File: config.mk
export PLATFORM = ihp-sg13g2
export DESIGN_NAME = grey_decade_counter
export DESIGN_NICKNAME = d
export VERILOG_FILES = /design/src/rtl/grey_decade_counter.sv
export SDC_FILE = /design/constraint.sdc
export NUM_CORES = 1
export LEC_CHECK = 0
export ABC_AREA = 1
export BUFFER_PORTS_ARGS = -buffer_cell sg13g2_buf_2
export CORE_ASPECT_RATIO = 1.25
export CORE_UTILIZATION = 50
export DETAILED_ROUTE_END_ITERATION = 7
export PLACE_DENSITY = 0.77
export SLEW_MARGIN = 20
export SYNTH_ARGS = -nofsm -noshare
export SYNTH_HDL_FRONTEND = slang
export SYNTH_SLANG_ARGS = --single-unit
File: constraint.sdc
create_clock -name i_clk -period 2.05 [get_ports i_clk]
set_input_delay 0.205 -clock i_clk [delete_from_list [all_inputs] [get_ports i_clk]]
set_output_delay 0.205 -clock i_clk [all_outputs]
set_load 0.03 [all_outputs]
File: src/rtl/grey_decade_counter.sv
`default_nettype none
// ============================================================================
//  Module      : grey_decade_counter
//  Description : Twelve-digit synchronous decimal counter with 5-bit Johnson
//                coded digits, a parallel reset-load and a one-digit display
//                byte (seven-segment or raw code plus terminal-count flag).
//  Revision    : 1.0 - initial release
// ============================================================================
module grey_decade_counter (
    input  logic        i_clk,
    input  logic        i_rst,
    input  logic [7:0]  i_sel,
    input  logic [59:0] init,
    output logic [4:0]  ones,
    output logic [4:0]  tens,
    output logic [4:0]  hund,
    output logic [4:0]  thou,
    output logic [4:0]  tenT,
    output logic [4:0]  hunT,
    output logic [4:0]  mil,
    output logic [4:0]  tenM,
    output logic [4:0]  hunM,
    output logic [4:0]  bil,
    output logic [4:0]  tenB,
    output logic [4:0]  hunB,
    output logic [7:0]  o_cnt
);

    localparam int         c_DIGITS = 12;
    localparam logic [4:0] c_NINE   = 5'b10000;

    // True for the ten codes of the Johnson loop; anything else is sanitised.
    function automatic logic is_valid(input logic [4:0] code);
        case (code)
            5'b00000, 5'b00001, 5'b00011, 5'b00111, 5'b01111,
            5'b11111, 5'b11110, 5'b11100, 5'b11000, 5'b10000: is_valid = 1'b1;
            default:                                          is_valid = 1'b0;
        endcase
    endfunction

    // Johnson code to active-high gfedcba segments.
    function automatic logic [6:0] seg_of(input logic [4:0] code);
        case (code)
            5'b00000: seg_of = 7'h3F;
            5'b00001: seg_of = 7'h06;
            5'b00011: seg_of = 7'h5B;
            5'b00111: seg_of = 7'h4F;
            5'b01111: seg_of = 7'h66;
            5'b11111: seg_of = 7'h6D;
            5'b11110: seg_of = 7'h7D;
            5'b11100: seg_of = 7'h07;
            5'b11000: seg_of = 7'h7F;
            5'b10000: seg_of = 7'h6F;
            default:  seg_of = 7'h00;
        endcase
    endfunction

    logic [c_DIGITS-1:0][4:0] digit_q;
    logic [c_DIGITS-1:0][4:0] digit_d;
    logic [c_DIGITS-1:0][4:0] load_d;
    logic [c_DIGITS-1:0]      is_nine;
    // carry[k] is high when every digit below k currently holds nine.
    logic [c_DIGITS:0]        carry;

    assign carry[0] = 1'b1;

    generate
        for (genvar k = 0; k < c_DIGITS; k++) begin : g_carry
            assign is_nine[k]   = (digit_q[k] == c_NINE);
            assign carry[k+1]   = carry[k] & is_nine[k];
        end
    endgenerate

    // Sanitised reset-load value and counting next state for every digit.
    always_comb begin
        load_d  = '0;
        digit_d = digit_q;
        for (int k = 0; k < c_DIGITS; k++) begin
            load_d[k] = is_valid(init[5*k +: 5]) ? init[5*k +: 5] : 5'b00000;
            if (carry[k]) begin
                digit_d[k] = {digit_q[k][3:0], ~digit_q[k][4]};
            end
        end
    end

    // Digit registers: reset-load takes priority over counting.
    always_ff @(posedge i_clk) begin
        if (!i_rst) begin
            digit_q <= load_d;
        end else begin
            digit_q <= digit_d;
        end
    end

    assign ones = digit_q[0];
    assign tens = digit_q[1];
    assign hund = digit_q[2];
    assign thou = digit_q[3];
    assign tenT = digit_q[4];
    assign hunT = digit_q[5];
    assign mil  = digit_q[6];
    assign tenM = digit_q[7];
    assign hunM = digit_q[8];
    assign bil  = digit_q[9];
    assign tenB = digit_q[10];
    assign hunB = digit_q[11];

    logic [4:0] sel_code;
    logic       sel_hit;
    logic [6:0] disp_low;
    logic       sel_unused;

    // Upper select bits carry no meaning for this block.
    assign sel_unused = ^i_sel[7:5];

    // Display mux: indices 12..15 select nothing and blank the low bits.
    always_comb begin
        sel_code = 5'b00000;
        sel_hit  = 1'b0;
        for (int k = 0; k < c_DIGITS; k++) begin
            if (i_sel[3:0] == k[3:0]) begin
                sel_code = digit_q[k];
                sel_hit  = 1'b1;
            end
        end
        if (!sel_hit) begin
            disp_low = 7'h00;
        end else if (i_sel[4]) begin
            disp_low = {2'b00, sel_code};
        end else begin
            disp_low = seg_of(sel_code);
        end
    end

    assign o_cnt = {carry[c_DIGITS], disp_low};

endmodule
`default_nettype wire

File: ihp-sg13g2_excerpts/config.mk
# Excerpt of ihp-sg13g2/config.mk
# A value set with ?= is a default, which the design's own settings replace.
export DONT_USE_CELLS += \
sg13g2_lgcp_1 \
sg13g2_sighold \
sg13g2_slgcp_1 \
sg13g2_dfrbp_2
export IO_PLACER_V ?= Metal2
export IO_PLACER_H ?= Metal3
export MIN_ROUTING_LAYER    ?= Metal2
export MAX_ROUTING_LAYER    ?= Metal5
File: ihp-sg13g2_excerpts/tech.lef
# Excerpt of ihp-sg13g2/lef/sg13g2_tech.lef
LAYER Metal2
  TYPE ROUTING ;
  DIRECTION VERTICAL ;
  PITCH 0.48 ;
  WIDTH 0.20 ;
END Metal2
LAYER Metal3
  TYPE ROUTING ;
  DIRECTION HORIZONTAL ;
  PITCH 0.42 ;
  WIDTH 0.20 ;
END Metal3
LAYER Metal4
  TYPE ROUTING ;
  DIRECTION VERTICAL ;
  PITCH 0.48 ;
  WIDTH 0.20 ;
END Metal4
LAYER Metal5
  TYPE ROUTING ;
  DIRECTION HORIZONTAL ;
  PITCH 0.42 ;
  WIDTH 0.20 ;
END Metal5
# Excerpt of ihp-sg13g2/lef/sg13g2_stdcell.lef
SITE CoreSite
  CLASS CORE ;
  SIZE 0.48 BY 3.78 ;
END CoreSite
File: ihp-sg13g2_excerpts/setRC.tcl
# Excerpt of ihp-sg13g2/setRC.tcl
# Resistance in kohm and capacitance in pF, per um of wire. Final timing uses extracted values instead.
set_layer_rc -layer Metal2 -resistance 2.53519E-03 -capacitance 1.69121E-04
set_layer_rc -layer Metal3 -resistance 1.54329E-03 -capacitance 1.82832E-04
set_layer_rc -layer Metal4 -resistance 6.31424E-04 -capacitance 1.66454E-04
set_layer_rc -layer Metal5 -resistance 6.84051E-04 -capacitance 8.57431E-05
set_wire_rc -signal -resistance 2.07259E-03 -capacitance 1.73072E-04
set_wire_rc -clock -resistance 2.48603E-03 -capacitance 1.44812E-04
File: ihp-sg13g2_excerpts/cells.lib
/* Parts of the Liberty data used for synthesis and timing (excerpt, values as in the source). It
   holds, for a selection of cell families, the type with the most instances after synthesis (run
   1). It also covers part of the worst setup path after layout (run 1). Delay tables are given for
   some arcs of that path. The other tables are samples, cut to their first index points. Other
   cells, attributes and tables are omitted. */
/* ihp-sg13g2/lib/sg13g2_stdcell_typ_1p20V_25C.lib */
library (sg13g2_stdcell_typ_1p20V_25C) {
  delay_model : table_lookup;
  capacitive_load_unit (1,pf);
  leakage_power_unit : "1pW";
  time_unit : "1ns";
  voltage_unit : "1V";
  nom_temperature : 25;
  nom_voltage : 1.2;
  operating_conditions (sg13g2_stdcell_typ_1p20V_25C) {
    process : 1;
    temperature : 25;
    voltage : 1.2;
  }
  power_lut_template (POWER_7x7ds1) {
    variable_1 : input_transition_time;
    variable_2 : total_output_net_capacitance;
  }
  lu_table_template (TIMING_DELAY_7x7ds1) {
    variable_1 : input_net_transition;
    variable_2 : total_output_net_capacitance;
  }
  cell (sg13g2_inv_1) {
    area : 5.4432;
    cell_leakage_power : 63.0032;
    pin (Y) {
      direction : "output";
      function : "!(A)";
      max_capacitance : 0.3;
      timing () {
        related_pin : "A";
        timing_sense : negative_unate;
        timing_type : combinational;
        cell_rise (TIMING_DELAY_7x7ds1) {
          index_1 ("0.0186, 0.0966, 0.174, 0.3294, 0.6408, 1.263, 2.5074");
          index_2 ("0.001, 0.0234, 0.039, 0.0648, 0.108, 0.18, 0.3");
          values ( \
            "0.0205647, 0.0848969, 0.128137, 0.199515, 0.318905, 0.518173, 0.849492", \
            "0.0398334, 0.127379, 0.172342, 0.243951, 0.363448, 0.563548, 0.894211", \
            "0.0494593, 0.16103, 0.211237, 0.285953, 0.405855, 0.604919, 0.93662", \
            "0.06145, 0.213087, 0.276414, 0.363301, 0.491278, 0.693125, 1.02497", \
            "0.0755205, 0.288689, 0.374069, 0.487653, 0.64212, 0.86334, 1.20383", \
            "0.0904964, 0.386189, 0.508826, 0.663145, 0.869187, 1.1435, 1.52963", \
            "0.103076, 0.507299, 0.680755, 0.904929, 1.19043, 1.56201, 2.05537" \
          );
        }
      }
    }
    pin (A) {
      direction : "input";
      capacitance : 0.00286745;
    }
  }
  cell (sg13g2_nand2_1) {
    area : 7.2576;
    cell_leakage_power : 81.2456;
    pin (Y) {
      direction : "output";
      function : "!(A*B)";
      max_capacitance : 0.3;
      timing () {
        related_pin : "A";
        timing_sense : negative_unate;
        timing_type : combinational;
        cell_fall (TIMING_DELAY_7x7ds1) {
          index_1 ("0.0186, 0.0966, 0.174, 0.3294, 0.6408, 1.263, 2.5074");
          index_2 ("0.001, 0.0234, 0.039, 0.0648, 0.108, 0.18, 0.3");
          values ( \
            "0.0301493, 0.124142, 0.187883, 0.29313, 0.469409, 0.762919, 1.25192", \
            "0.0529312, 0.165599, 0.230177, 0.335584, 0.511926, 0.805905, 1.2946", \
            "0.0657727, 0.201198, 0.27019, 0.377409, 0.55381, 0.84744, 1.33675", \
            "0.083334, 0.257155, 0.338092, 0.455491, 0.636576, 0.930417, 1.41947", \
            "0.108238, 0.339725, 0.442995, 0.58445, 0.789091, 1.09727, 1.58804", \
            "0.142924, 0.458353, 0.594399, 0.778627, 1.03151, 1.38982, 1.91688", \
            "0.191579, 0.617376, 0.80621, 1.05328, 1.38733, 1.84044, 2.47157" \
          );
        }
      }
    }
    pin (A) {
      direction : "input";
      capacitance : 0.00288593;
    }
    pin (B) {
      direction : "input";
      capacitance : 0.00297812;
    }
  }
  cell (sg13g2_nor3_1) {
    area : 9.072;
    pin (Y) {
      direction : "output";
      function : "!(A+B+C)";
      max_capacitance : 0.3;
      timing () {
        related_pin : "C";
        timing_sense : negative_unate;
        timing_type : combinational;
        cell_rise (TIMING_DELAY_7x7ds1) {
          index_1 ("0.0186, 0.0966, 0.174, 0.3294, 0.6408, 1.263, 2.5074");
          index_2 ("0.001, 0.0234, 0.039, 0.0648, 0.108, 0.18, 0.3");
          values ( \
            "0.05497, 0.255903, 0.392517, 0.618077, 0.995398, 1.62475, 2.67217", \
            "0.079928, 0.28532, 0.42247, 0.648649, 1.02742, 1.6559, 2.70405", \
            "0.0963977, 0.315647, 0.452484, 0.678887, 1.0568, 1.68655, 2.73439", \
            "0.11943, 0.375461, 0.516709, 0.74326, 1.12112, 1.75048, 2.79877", \
            "0.152682, 0.473243, 0.633798, 0.873176, 1.25466, 1.88333, 2.93113", \
            "0.200094, 0.611651, 0.809913, 1.09075, 1.50509, 2.14683, 3.19143", \
            "0.268871, 0.802406, 1.05985, 1.41127, 1.91209, 2.6306, 3.7215" \
          );
        }
      }
    }
    pin (A) {
      direction : "input";
      capacitance : 0.00301098;
    }
    pin (B) {
      direction : "input";
      capacitance : 0.00302226;
    }
    pin (C) {
      direction : "input";
      capacitance : 0.00289876;
    }
  }
  cell (sg13g2_o21ai_1) {
    area : 9.072;
    cell_leakage_power : 126.64;
    pin (Y) {
      direction : "output";
      function : "!((A1+A2)*B1)";
      max_capacitance : 0.3;
      internal_power () {
        related_pin : "B1";
        rise_power (POWER_7x7ds1) {
          index_1 ("0.0186, 0.0966");
          index_2 ("0.001, 0.0234");
          values ( \
            "0.00172614, 0.00224959", \
            "0.00156982, 0.00200902" \
          );
        }
      }
    }
    pin (A1) {
      direction : "input";
      capacitance : 0.00337155;
    }
    pin (A2) {
      direction : "input";
      capacitance : 0.0033406;
    }
    pin (B1) {
      direction : "input";
      capacitance : 0.00320963;
    }
  }
}
Word-level counts from Yosys, hierarchy flattened
Memory sizes are Yosys's and may differ from the RTL's.
Cells that the tools add are included.
{ "totals": {"regBits": 60, "romBits": 608, "inputBits": 70, "out_inout_bits": 68, "word_cells": 133, "n_memories": 13} }
{ "mem_list": {"columns": ["name", "words", "word_bits", "rd", "rd_clocked_by_memory_dff", "wr", "line", "rtl"], "rows": [
  ["(name not given)", 32, 7, 1, 0, 0, "43", "case (code)"],
  ["(name not given)", 32, 1, 1, 0, 0, "34", "case (code)"],
  ["(name not given)", 32, 1, 1, 0, 0, "34", null],
  ["(name not given)", 32, 1, 1, 0, 0, "34", null],
  ["(name not given)", 32, 1, 1, 0, 0, "34", null],
  ["(name not given)", 32, 1, 1, 0, 0, "34", null],
  ["+7 memories", null, null, null, null, null, null, null]
]} }
{ "op_classes": {"n_eq_ne": 34, "n_mux": 50, "bitwise_logic": 23, "reduce_logical": 1} }
{ "ops": {"columns": ["cell", "count"], "rows": [
  ["$mux 5", 35],
  ["$eq 5x5->1 const B", 12],
  ["$mux 60", 1],
  ["$ne 2x1->1 const B", 11],
  ["$eq 4x3->1 const B", 4],
  ["$eq 4x4->1 const B", 4],
  ["$mux 7", 2],
  ["$mux 1", 12],
  ["$not 1->1", 12],
  ["$and 1x1->1", 11],
  ["$eq 4x2->1 const B", 2],
  ["$eq 4x1->1 const B", 1],
  ["$logic_not 4->1", 1]
]} }

Depth between registers and ports, before layout
Gate-level depths: netlist (run 1).
An unclocked memory read counts as a cell.
{ "depth": {"word_depth": 16, "ltp_mapped": 15, "depth_no_buf": 14} }

Least setup slack after synthesis (run 1)
Ideal clock, no wire load.
{ "synth_path": {"path_kind": "flip-flop to output port", "start": "reg digit_q (netlist bit tens[4])", "end": "out o_cnt[7]", "t_arrival_ns": 1.397, "required_ns": 1.845, "setup_slack_ns": 0.448, "path_stages_with_launch": 11, "path_buffers": 1, "path_cell_list": "dfrbpq_1 > inv_1 > nor2_1 > nor2b_1 > nand2_2 > nor3_2 > nand4_1 > nor3_2 > nand3_1 > buf_2 > nor2_1"} }
{ "synth_via": {"elab_chain_cells": 12} }
{ "synth_rtl": {"columns": ["element", "line", "rtl"], "rows": [
  ["start: declaration", "58", "logic [c_DIGITS-1:0][4:0] digit_q;"],
  ["start signal: assignment", "89", "digit_q <= load_d;"],
  ["start signal: assignment", "91", "digit_q <= digit_d;"],
  ["$eq 5x5->1", "69", "assign is_nine[k] = (digit_q[k] == c_NINE);"],
  ["$and 1x1->1 (11 in series)", "70", "assign carry[k+1] = carry[k] & is_nine[k];"],
  ["end: declaration", "26", "output logic [7:0] o_cnt"]
]} }
Every way passes these cells.

Worst setup path after layout (run 1)
{ "layout_path": {"start": "reg digit_q (netlist bit tens[3])", "end": "out o_cnt[3]"} }
{ "layout_via": {"elab_chain_cells": 14} }
{ "layout_rtl": {"columns": ["element", "line", "rtl"], "rows": [
  ["$mux 5 * (11 in series)", "121", "if (i_sel[3:0] == k[3:0]) begin"],
  ["$mem_v2 32x7", null, null],
  ["$mux 7 *", "128", "end else if (i_sel[4]) begin"],
  ["$mux 7 *", "126", "if (!sel_hit) begin"]
]} }
Every way passes the cells marked *; elsewhere a longest branch is shown, timed or not.

The excerpt's cells in the synthesized netlist (run 1)
{ "synth_cell_usage": {"columns": ["lib_cell", "count", "total_area_um2"], "rows": [
  ["nand2_1", 125, 907.2],
  ["o21ai_1", 123, 1115.9],
  ["inv_1", 108, 587.9],
  ["nor3_1", 18, 163.3],
  ["other types (23)", 333, 5430.2],
  ["total", 707, 8204.4]
]} }

Cell delays on the worst setup path of the routed design (run 1)
With extracted wires. A load is pins plus wire; the timer also models wire resistance, so a delay can differ from the table's value at that load.
{ "layout_launch": {"path_kind": "flip-flop to output port", "launch_clk_at_ns": 0.2903} }
{ "layout_path_arcs": {"columns": ["lib_cell", "arc", "edges", "wire_delay_in_ns", "input_slew_ns", "load_pF", "cell_delay_ns", "out_arrival_ns"], "rows": [
  ["dfrbpq_1", "CLK -> Q", "rise -> fall", 0.0000, 0.0262, 0.0204, 0.2052, 0.4955],
  ["inv_1", "A -> Y", "fall -> rise", 0.0003, 0.0702, 0.0170, 0.0902, 0.5859],
  ["o21ai_1", "A1 -> Y", "rise -> fall", 0.0002, 0.0838, 0.0037, 0.0810, 0.6671],
  ["nor3_1", "C -> Y", "fall -> rise", 0.0000, 0.0472, 0.0137, 0.1785, 0.8456],
  ["nand3_1", "B -> Y", "rise -> fall", 0.0002, 0.2023, 0.0074, 0.1476, 0.9934],
  ["buf_4", "A -> X", "fall -> fall", 0.0002, 0.1022, 0.0179, 0.1134, 1.1070],
  ["nor2_1", "B -> Y", "fall -> rise", 0.0004, 0.0306, 0.0151, 0.1234, 1.2308],
  ["nand2_1", "A -> Y", "rise -> fall", 0.0001, 0.1388, 0.0103, 0.1117, 1.3426],
  ["a21oi_1", "A1 -> Y", "fall -> rise", 0.0001, 0.0871, 0.0116, 0.1349, 1.4776],
  ["nor2_1", "A -> Y", "rise -> fall", 0.0001, 0.1269, 0.0039, 0.0678, 1.5456],
  ["nor2_1", "B -> Y", "fall -> rise", 0.0000, 0.0428, 0.0036, 0.0580, 1.6036],
  ["buf_2", "A -> X", "rise -> rise", 0.0000, 0.0510, 0.0352, 0.1238, 1.7274]
]} }
{ "layout_capture": {"t_arrival_ns": 1.7284, "required_ns": 1.8450, "setup_slack_ns": 0.1166} }

==> results_dict.tcl, run 1 <==
set metrics [dict create \
    synth_compound_area_share_pct 22.2 \
    status "complete, but fails checks" \
    avgViaCountPerCell 5.72 \
    grt_pass1_vias 5093 \
    netlist_area_um2 8200 \
    endpoint_kind "output port" \
    synth_top_cells_by_area "dfrbpq_1 36%, o21ai_1 14%, nand2_1 11%" \
    portBuffers 134 \
    num_antenna_cells 0 \
    drv_cap 0 \
    ys_seq_area_share_pct 35.8 \
    hold_viol_final 0 \
    synth-main-ff-cell "dfrbpq_1" \
    synth_most_common_cell "nand2_1" \
    die_w_um 150 \
    dp_hpwl_um 17400 \
    synth_commonest_cells "125 x nand2_1, 123 x o21ai_1, 108 x inv_1" \
    max_freq_mhz 517 \
    fin_hold_ws_ps 107 \
    drt-total-wl_um 21100 \
    drc_errors 0 \
    synth_top_area_share_pct 35.8 \
    required_ps 1850 \
    cts_buffers 17 \
    fp.coreArea_um2 16000 \
    syn-mean-instance-area_um2 11.6 \
    crit_path_max_fanout 4 \
    setup_viol 0 \
    clk_path_buf_depth 2 \
    die_h_um 178 \
    ys_ff_latch 60 \
    clock-root-buffer "buf_8" \
    crit_arrival_ps 1730 \
    yosys_warnings 1 \
    start_util_pct 51.4 \
    worst_ir_drop_vdd_mv 14.6 \
    grt_start_max_net_pins 17 \
    total_power_mw 4.20 \
    postRouteAntennaNets 0 \
    fin_util_pct 67.4 \
    slew_viol_final 0 \
    htreeDepth 4 \
    grt_overflow_total 0 \
    synth_xor_area_share_pct 0 \
    n_tap_cell 0 \
    vias 5381 \
    place_area_um2 9900 \
    synthToLayoutAreaGrowth_pct 31.3 \
    grtUsageTotal_pct 10.7 \
    dr.pass1.iters 4 \
    synthSimpleGateAreaFrac_pct 31.2 \
    worstMarginPinSlew_ps 275 \
    min_period_ps 1930 \
    p_leak_nw 382 \
    synth_comb_area_leader "simple AND/OR/NAND/NOR gates" \
    rows 37 \
    synth.distinct_cells 27 \
    cellPowerDensity_nw_per_um2 390 \
    cts.reportedPaths.clkPinSlew_ps 30 \
    drt_iter0_markers 364 \
    netlist.top_cell.by_area "dfrbpq_1" \
    worstSetupStartpointType "flip-flop" \
    min_path_type "input pin to flip-flop" \
    antenna_found_initial 0 \
    failed_checks "fanout limit" \
    grt_pass1_wl_um 32500 \
    crit_type "flip-flop to output port" \
    drive_gt1_share_pct 19.1 \
    postLayoutCellArea_um2 10800 \
    cts_sinks 60 \
    ios 138 \
    skew_ps 4.22 \
    nets 1008 \
    slew_headroom_pct 89.0 \
    synth_mux_area_share_pct 1.11 \
    wl_per_cell_um 22.5 \
    place.gp.congestion 0.566 \
    synthCells 707 \
    drv_fanout 1 \
    die_area_um2 26700 \
    clk_latency_ps 290 \
    fin_crit_sh_pct 94.3 \
    tns_ps 0 \
    cts_tree "built" \
]
[report_power, final]
part           total, mW  internal, mW  switching, mW
Clock               1.61          1.17          0.438
Combinational      0.764         0.261          0.503
Sequential          1.83          1.74         0.0883
[critical path, cell delays in order (launching register included)]
cell      delay [ps]
dfrbpq_1         210
inv_1             90
o21ai_1           80
nor3_1           180
nand3_1          150
buf_4            110
nor2_1           120
nand2_1          110
a21oi_1          130
nor2_1            70
nor2_1            60
buf_2            120
[state kept, by name (all words and copies together), names as in the netlist]
register and count:
ones 5, tenB 5, hunB 5, mil 5
hund 5, hunT 5, tens 5, thou 5
tenT 5, tenM 5, hunM 5, bil 5
[cell type report]
| cell class | instances | area [um^2] |
|---|---|---|
| fill | 878 | 5210 |
| clock inverter | 4 | 21.8 |
| clock buffer | 17 | 749 |
| tie | 60 | 435 |
| timing repair buffer | 174 | 1530 |
| multi-input combinational | 515 | 4490 |
| sequential | 60 | 2940 |
| inverter | 110 | 602 |
[kinds of logic (layout without fill, tap and decap cells)]
family                 Yosys count  count (layout)
AND/OR/NAND/NOR                317             317
buffers and inverters          131             305
other                            1              60
AO/OA/AOI/OAI                  193             193
multiplexers                     5               5
flip-flops                      60              60
[cells in the final DEF (no fill, tap or decap), types with 2 or more instances in the layout]
master and n:
nand4_1 3, nand3_1 67, dfrbpq_1 58, nand2_1 125
nor2_1 77, nand2_2 5, buf_2 137, nor2_2 8
inv_2 2, dfrbpq_2 2, tiehi 60, nor2b_1 5
a22oi_1 8, nor3_2 3, nor3_1 17, buf_1 34
mux2_1 5, inv_1 112, nor2b_2 3, a221oi_1 6
o21ai_1 123, a21oi_1 49, buf_4 3, a21o_1 7
buf_16 16
[per-stage QoR]
| step | std cells | worst slack [ps] |
|---|---|---|
| after floorplan | 766 | 448 |
| after global placement | 911 | 239 |
| final | 940 | 117 |
| after CTS | 933 | 35.2 |
| after detailed placement | 911 | 169 |
| after global routing | 940 | -6.47 |
[timing repair]
| action | 4_1_cts | 5_1_grt |
|---|---|---|
| setup buffers | 1 | 7 |
| endpoints found under the setup margin | 1 | 7 |
| resized for setup | 0 | 4 |
| endpoints found under the hold margin | 0 | 0 |
| hold buffers | 0 | 0 |
| pin swaps | 1 | 4 |
[path summary, 6_finish.rpt]
kind,startpoint,to,slack [ps],depth (start not counted)
max,tens[3]$_DFFE_PP_,o_cnt[3],120,11
min,init[0],ones[0]$_DFF_P_,110,3
max reg2reg,hund[1]$_DFFE_PP_,tenB[4]$_DFFE_PP_,350,13
min reg2reg,hunT[2]$_DFFE_PP_,hunT[2]$_DFFE_PP_,310,2
[metal layers]
| metal | global-route usage (%) | vias to the layer above | wire (um) |
|---|---|---|---|
| Metal3 | 15.0 | 221 | 8330 |
| Metal4 | 0.0854 | 0 | 1250 |
| Metal5 | 0 | - | 0 |
| Metal1 | - | 2790 | - |
| Metal2 | 29.1 | 2370 | 11500 |
(Power assumes the default switching activity.)
==> inputs of run 2 (changes only) <==
--- a/config.mk
+++ b/config.mk
@@ -7,10 +7,12 @@
 export LEC_CHECK = 0
 export ABC_AREA = 1
 export BUFFER_PORTS_ARGS = -buffer_cell sg13g2_buf_2
+export CELL_PAD_IN_SITES_DETAIL_PLACEMENT = 1
+export CELL_PAD_IN_SITES_GLOBAL_PLACEMENT = 2
 export CORE_ASPECT_RATIO = 1.25
-export CORE_UTILIZATION = 50
+export CORE_UTILIZATION = 34
 export DETAILED_ROUTE_END_ITERATION = 7
-export PLACE_DENSITY = 0.77
+export PLACE_DENSITY = 0.89
 export SLEW_MARGIN = 20
 export SYNTH_ARGS = -nofsm -noshare
 export SYNTH_HDL_FRONTEND = slang
==> run 2 against run 1 <==
Against the previous run:
- the flow still finishes with violations (fanout limit)
- clock power is essentially flat
- global-route usage shrank 1.7 points
- core utilization shrank 21 points
- clock-buffer cell count is the same
- critical path depth is the same
- routed wire length grew 14%
- critical endpoint is now o_cnt[7]
- largest power group unchanged
==> results_dict.tcl, run 2 (synthesized netlist as in run 1, its figures left out) <==
set metrics [dict create \
    finalNonFillerCells 947 \
    cellPowerDensity_nw_per_um2 390 \
    cts_tree "built" \
    postRouteAntennaNets 0 \
    dp_hpwl_um 20300 \
    ios 138 \
    failed_checks "fanout limit" \
    drt_iter0_markers 339 \
    crit_arrival_ps 1720 \
    hold_viol_final 0 \
    clock-root-buffer "buf_8" \
    die_area_um2 36300 \
    drive_gt1_share_pct 20.3 \
    tns_ps 0 \
    drv_cap 0 \
    p_leak_nw 747 \
    grtUsagemetal3_pct 12.4 \
    wl_per_cell_um 25.4 \
    die_h_um 209 \
    grt_overflow_total 0 \
    startpoint "tens[3]$_DFFE_PP_" \
    n_tap_cell 0 \
    start_util_pct 34.9 \
    postLayoutCellArea_um2 10800 \
    worst_ir_drop_vdd_mv 6.41 \
    min_period_ps 1930 \
    fin_crit_sh_pct 94.0 \
    total_power_mw 4.23 \
    setup_ws_ps 122 \
    crit_path_max_fanout 4 \
    fillers 1836 \
    required_ps 1850 \
    crit_slowest_cell "dfrbpq_1" \
    final_cell_mix "137 x buf_2, 124 x nand2_1, 123 x o21ai_1" \
    p_sw_mw 1.05 \
    final_common_cell "buf_2" \
    max_freq_mhz 519 \
    drc_errors 0 \
    clk_latency_ps 290 \
    cts_buffers 17 \
    slew_headroom_pct 89.6 \
    min_path_type "input pin to flip-flop" \
    intPower_mw 3.18 \
    slew_viol_final 0 \
    crit_type "flip-flop to output port" \
    metal2_usage_pct 24.6 \
    fp.coreArea_um2 23500 \
    place_area_um2 9930 \
    worstMarginPinSlew_ps 261 \
    place.gp.congestion 0.541 \
    die_w_um 174 \
    cts.reportedPaths.clkPinSlew_ps 30 \
    combPwrFrac_pct 18.6 \
    status "complete, but fails checks" \
    grt_start_max_net_pins 17 \
    num_antenna_cells 0 \
    cpPeakStageDelay_ps 210 \
    endpoint_kind "output port" \
    setup_viol 0 \
    holdCritStartpoint "init[6]" \
    grt_pass1_vias 5448 \
    drt-total-wl_um 24100 \
    htreeDepth 4 \
    cp_cell_sequence "nor2_1 -> nor2b_2 -> nand2_2 -> nor3_2 -> nand4_1 -> buf_4 -> nor3_2 -> nand3_1 -> buf_2 -> nor2_1 -> buf_2" \
    synthToLayoutAreaGrowth_pct 32.2 \
    dr.pass1.iters 6 \
    fin_hold_ws_ps 104 \
    power_frac_seq_pct 43.4 \
    portBuffers 134 \
    clk_path_buf_depth 2 \
    antenna_found_initial 0 \
    grtUsageTotal_pct 8.94 \
    path_buf_inv 3 \
    vias 5367 \
    netSwitchingFraction_pct 24.9 \
    busiest_layer "Metal2" \
    drv_fanout 1 \
    rows 45 \
    skew_ps 6.86 \
    worstSetupStartpointType "flip-flop" \
    place_ws_ps 99.9 \
    post-place-cells 915 \
    avgViaCountPerCell 5.67 \
    crit_family "simple AND/OR/NAND/NOR gates" \
    clockPowerShare_pct 38.0 \
    r2r_start "tens[3]$_DFFE_PP_" \
    grt_pass1_wl_um 36900 \
    cts_sinks 60 \
    fin_util_pct 46.1 \
    grtUsagemetal4_pct 0.499 \
    nets 1015 \
]
run 2: power groups by stage:
stage	clock network, mW	logic [mW]	registers (mW)
3_5_place_dp	0	0.767	1.85
3_3_place_gp	0	0.747	1.84
6_report	1.61	0.786	1.84
5_1_grt	1.68	0.869	1.85
2_1_floorplan	0	0.359	1.93
4_1_cts	1.63	0.774	1.83
run 2: worst paths after layout:
kind,endpoint,slack [ps],cells after the start
setup / recovery,o_cnt[7],120,11
hold / removal,tens[1]$_DFFE_PP_,100,3
setup reg to reg,tenB[4]$_DFFE_PP_,360,14
hold reg to reg,ones[0]$_DFF_P_,290,1
run 2: routing by layer:
metal / routed length, um / up-vias
Metal1: - / 2800
Metal2: 13700 / 2457
Metal3: 9460 / 110
Metal4: 894 / 0
Metal5: 0 / -
run 2: repair_timing:
item	4_1_cts	5_1_grt
resized for setup	0	17
setup buffers	3	8
endpoints found under the hold margin	0	0
pin swaps	2	4
endpoints found under the setup margin	2	8
hold buffers	0	0
run 2: worst reg2reg max path: cells and delay by family, from the launching register on:
kind | cells | stage delay [ps]
AO/OA/AOI/OAI | 1 | 50
AND/OR/NAND/NOR | 9 | 860
flip-flops | 1 | 210
buffers and inverters | 4 | 460
run 2: final cells by class:
type	instances	area [um^2]	share of cell area (%)
tie cells	60	435	4.01
multi-input cells	515	4490	41.4
inverters	110	608	5.60
repair buffers	181	1580	14.6
clock inverters	4	21.8	0.201
flip-flops and latches	60	2950	27.2
clock buffers	17	749	6.91
==> inputs of run 3 (changes only) <==
==> constraint.sdc (replaced) <==
create_clock -name i_clk -period 2.05 [get_ports i_clk]
set_input_delay 0.1025 -clock i_clk [delete_from_list [all_inputs] [get_ports i_clk]]
set_output_delay 0.1025 -clock i_clk [all_outputs]
set_load 0.03 [all_outputs]
==> run 3 against run 2 <==
Against the previous run:
- flip-flop and latch count unchanged
- critical path type unchanged
- via count increased by 0.37%
- sequential power about the same
- sequential share of layout area decreased by 0.17 points
- the flow still finishes with violations (fanout limit)
- clock power about the same
- core utilization increased by 0.054 points
- non-clock buffer count decreased by 1
- setup slack improved by 69 ps
- global-route usage about the same
- routed wire length decreased by 0.12%
- first-iteration DRC count decreased by 6.5%
==> results_dict.tcl, run 3 (synthesized netlist as in run 1, its figures left out) <==
set metrics [dict create \
    max_freq_mhz 538 \
    dp_hpwl_um 20200 \
    drt_iter0_markers 317 \
    fillers 1838 \
    setup_viol 0 \
    worstMarginPinSlew_ps 334 \
    drt-total-wl_um 24000 \
    drv_fanout 1 \
    cp_cell_sequence "nor2_1 -> nand4_1 -> buf_4 -> nor3_2 -> nand4_1 -> buf_2 -> nor3_2 -> nand3_1 -> buf_2 -> nor2_1 -> buf_2" \
    post-place-cells 911 \
    min_period_ps 1860 \
    finalNonFillerCells 946 \
    start_util_pct 34.9 \
    place_area_um2 9900 \
    r2r_slack_ps 420 \
    wl_per_cell_um 25.4 \
    clock-root-buffer "buf_8" \
    cpPeakStageDelay_ps 230 \
    r2r_start "hund[0]$_DFFE_PP_" \
    dr.pass1.iters 4 \
    grt_pass1_vias 5541 \
    failed_checks "fanout limit" \
    slew_headroom_pct 86.7 \
    vias 5387 \
    crit_arrival_ps 1760 \
    cts.reportedPaths.clkPinSlew_ps 30 \
    hold_viol_final 0 \
    grt_pass1_wl_um 37000 \
    portBuffers 134 \
    grt_start_max_net_pins 17 \
    antenna_found_initial 0 \
    crit_family "simple AND/OR/NAND/NOR gates" \
    place.gp.congestion 0.538 \
    status "complete, but fails checks" \
    slew_viol_final 0 \
    multi_input_comb_area_um2 4480 \
    grt_overflow_total 0 \
    nets 1014 \
    ios 138 \
    cts_buffers 17 \
    regArea_um2 2940 \
    clk_path_buf_depth 2 \
    required_ps 1950 \
    drc_errors 0 \
    final_common_cell "buf_2" \
    cellPowerDensity_nw_per_um2 390 \
    drv_cap 0 \
    drive_gt1_share_pct 18.6 \
    crit_top_cell "buf_2" \
    endpoint_kind "output port" \
    crit_path_max_fanout 7 \
    whs_path_depth 3 \
    cts_tree "built" \
    worst_ir_drop_vdd_mv 11.4 \
    avgViaCountPerCell 5.69 \
    path_buf_inv 4 \
    min_path_type "input pin to flip-flop" \
    startpoint "hund[0]$_DFFE_PP_" \
    final_cell_mix "138 x buf_2, 125 x nand2_1, 123 x o21ai_1" \
    holdCritStartpoint "init[8]" \
    fp.coreArea_um2 23500 \
    die_h_um 209 \
    die_w_um 174 \
    p_leak_nw 743 \
    skew_ps 15.1 \
    holdPathEnd "tens[3]$_DFFE_PP_" \
    synthToLayoutAreaGrowth_pct 32.4 \
    fin_crit_sh_pct 90.7 \
    grtUsageTotal_pct 8.98 \
    n_tap_cell 0 \
    rows 45 \
    die_area_um2 36300 \
    clk_latency_ps 300 \
    htreeDepth 4 \
    cts_sinks 60 \
    crit_type "flip-flop to output port" \
    r2r_cells 12 \
    r2r-end "hunM[2]$_DFFE_PP_" \
    crit_slowest_cell "dfrbpq_1" \
    worstSetupStartpointType "flip-flop" \
    postLayoutCellArea_um2 10900 \
    num_antenna_cells 0 \
    postRouteAntennaNets 0 \
]
-- run 3: cell types whose count changed in the layout (fill, tap and decap cells not counted) --
cell           before  now
buf_1              41   33
buf_2             137  138
buf_4               3    2
dfrbpq_1           52   60
dfrbpq_2            8    0
dlygate4sd3_1       0    7
inv_1             109  112
inv_2               5    2
nand2_1           124  125
nand2_2             6    5
nor2_1             75   78
nor2_2             10    7
nor2b_1             4    5
nor2b_2             4    3
-- run 3: worst max-delay path by stage --
stage | endpoint | slack [ps] | depth (start not counted)
final | o_cnt[7] | 190 | 11
after CTS | o_cnt[7] | 60 | 9
after global routing | o_cnt[0] | -30 | 10
after floorplan | o_cnt[7] | 550 | 10
after detailed placement | o_cnt[0] | 330 | 14
after global placement | o_cnt[0] | 390 | 14
-- run 3: area by class of cell --
cell class	instances	share of cell area [%]
Sequential cell	60	27.1
Inverter	110	5.55
Timing Repair Buffer	180	15.1
Multi-Input combinational cell	515	41.2
Tie cell	60	4.01
Clock inverter	4	0.201
Clock buffer	17	6.90
-- run 3: report_power, final --
group / internal, mW / switching [mW]
Clock: 1.17 / 0.443
Sequential: 1.74 / 0.0953
Combinational: 0.265 / 0.516
-- run 3: metal layers --
metal   global-route usage, %  up-vias  wire, um  share of wire, %
Metal3                   12.6      121      9450                39
Metal4                  0.333        0       952               4.0
Metal5                      0        -         0                 0
Metal1                      -     2800         -                 -
Metal2                   24.7     2466     13600                57
-- run 3: timing repair --
| action | 4_1_cts | 5_1_grt |
|---|---|---|
| hold endpoints to repair | 7 | 0 |
| setup buffers | 0 | 7 |
| gates resized for setup | 0 | 1 |
| hold buffers | 7 | 0 |
| setup endpoints to repair | 0 | 6 |
-- run 3: per-stage QoR --
| stage | total power, mW | setup TNS (ps) | worst slack [ps] | utilization (%) | hold slack, ps |
|---|---|---|---|---|---|
| floorplan | 2.29 | 0 | 551 | - | 204 |
| global placement | 2.59 | 0 | 388 | 42.1 | 295 |
| detailed placement | 2.62 | 0 | 326 | 42.1 | 297 |
| CTS | 4.26 | 0 | 61.8 | 45.9 | 7.36 |
| global route | 4.41 | -44.0 | -28.2 | 46.2 | 14.6 |
| finish | 4.23 | 0 | 191 | 46.2 | 29.4 |
-- run 3: worst min-delay path, stage by stage --
cell and delay, ps:
buf_2 70, a21oi_1 80, a221oi_1 40
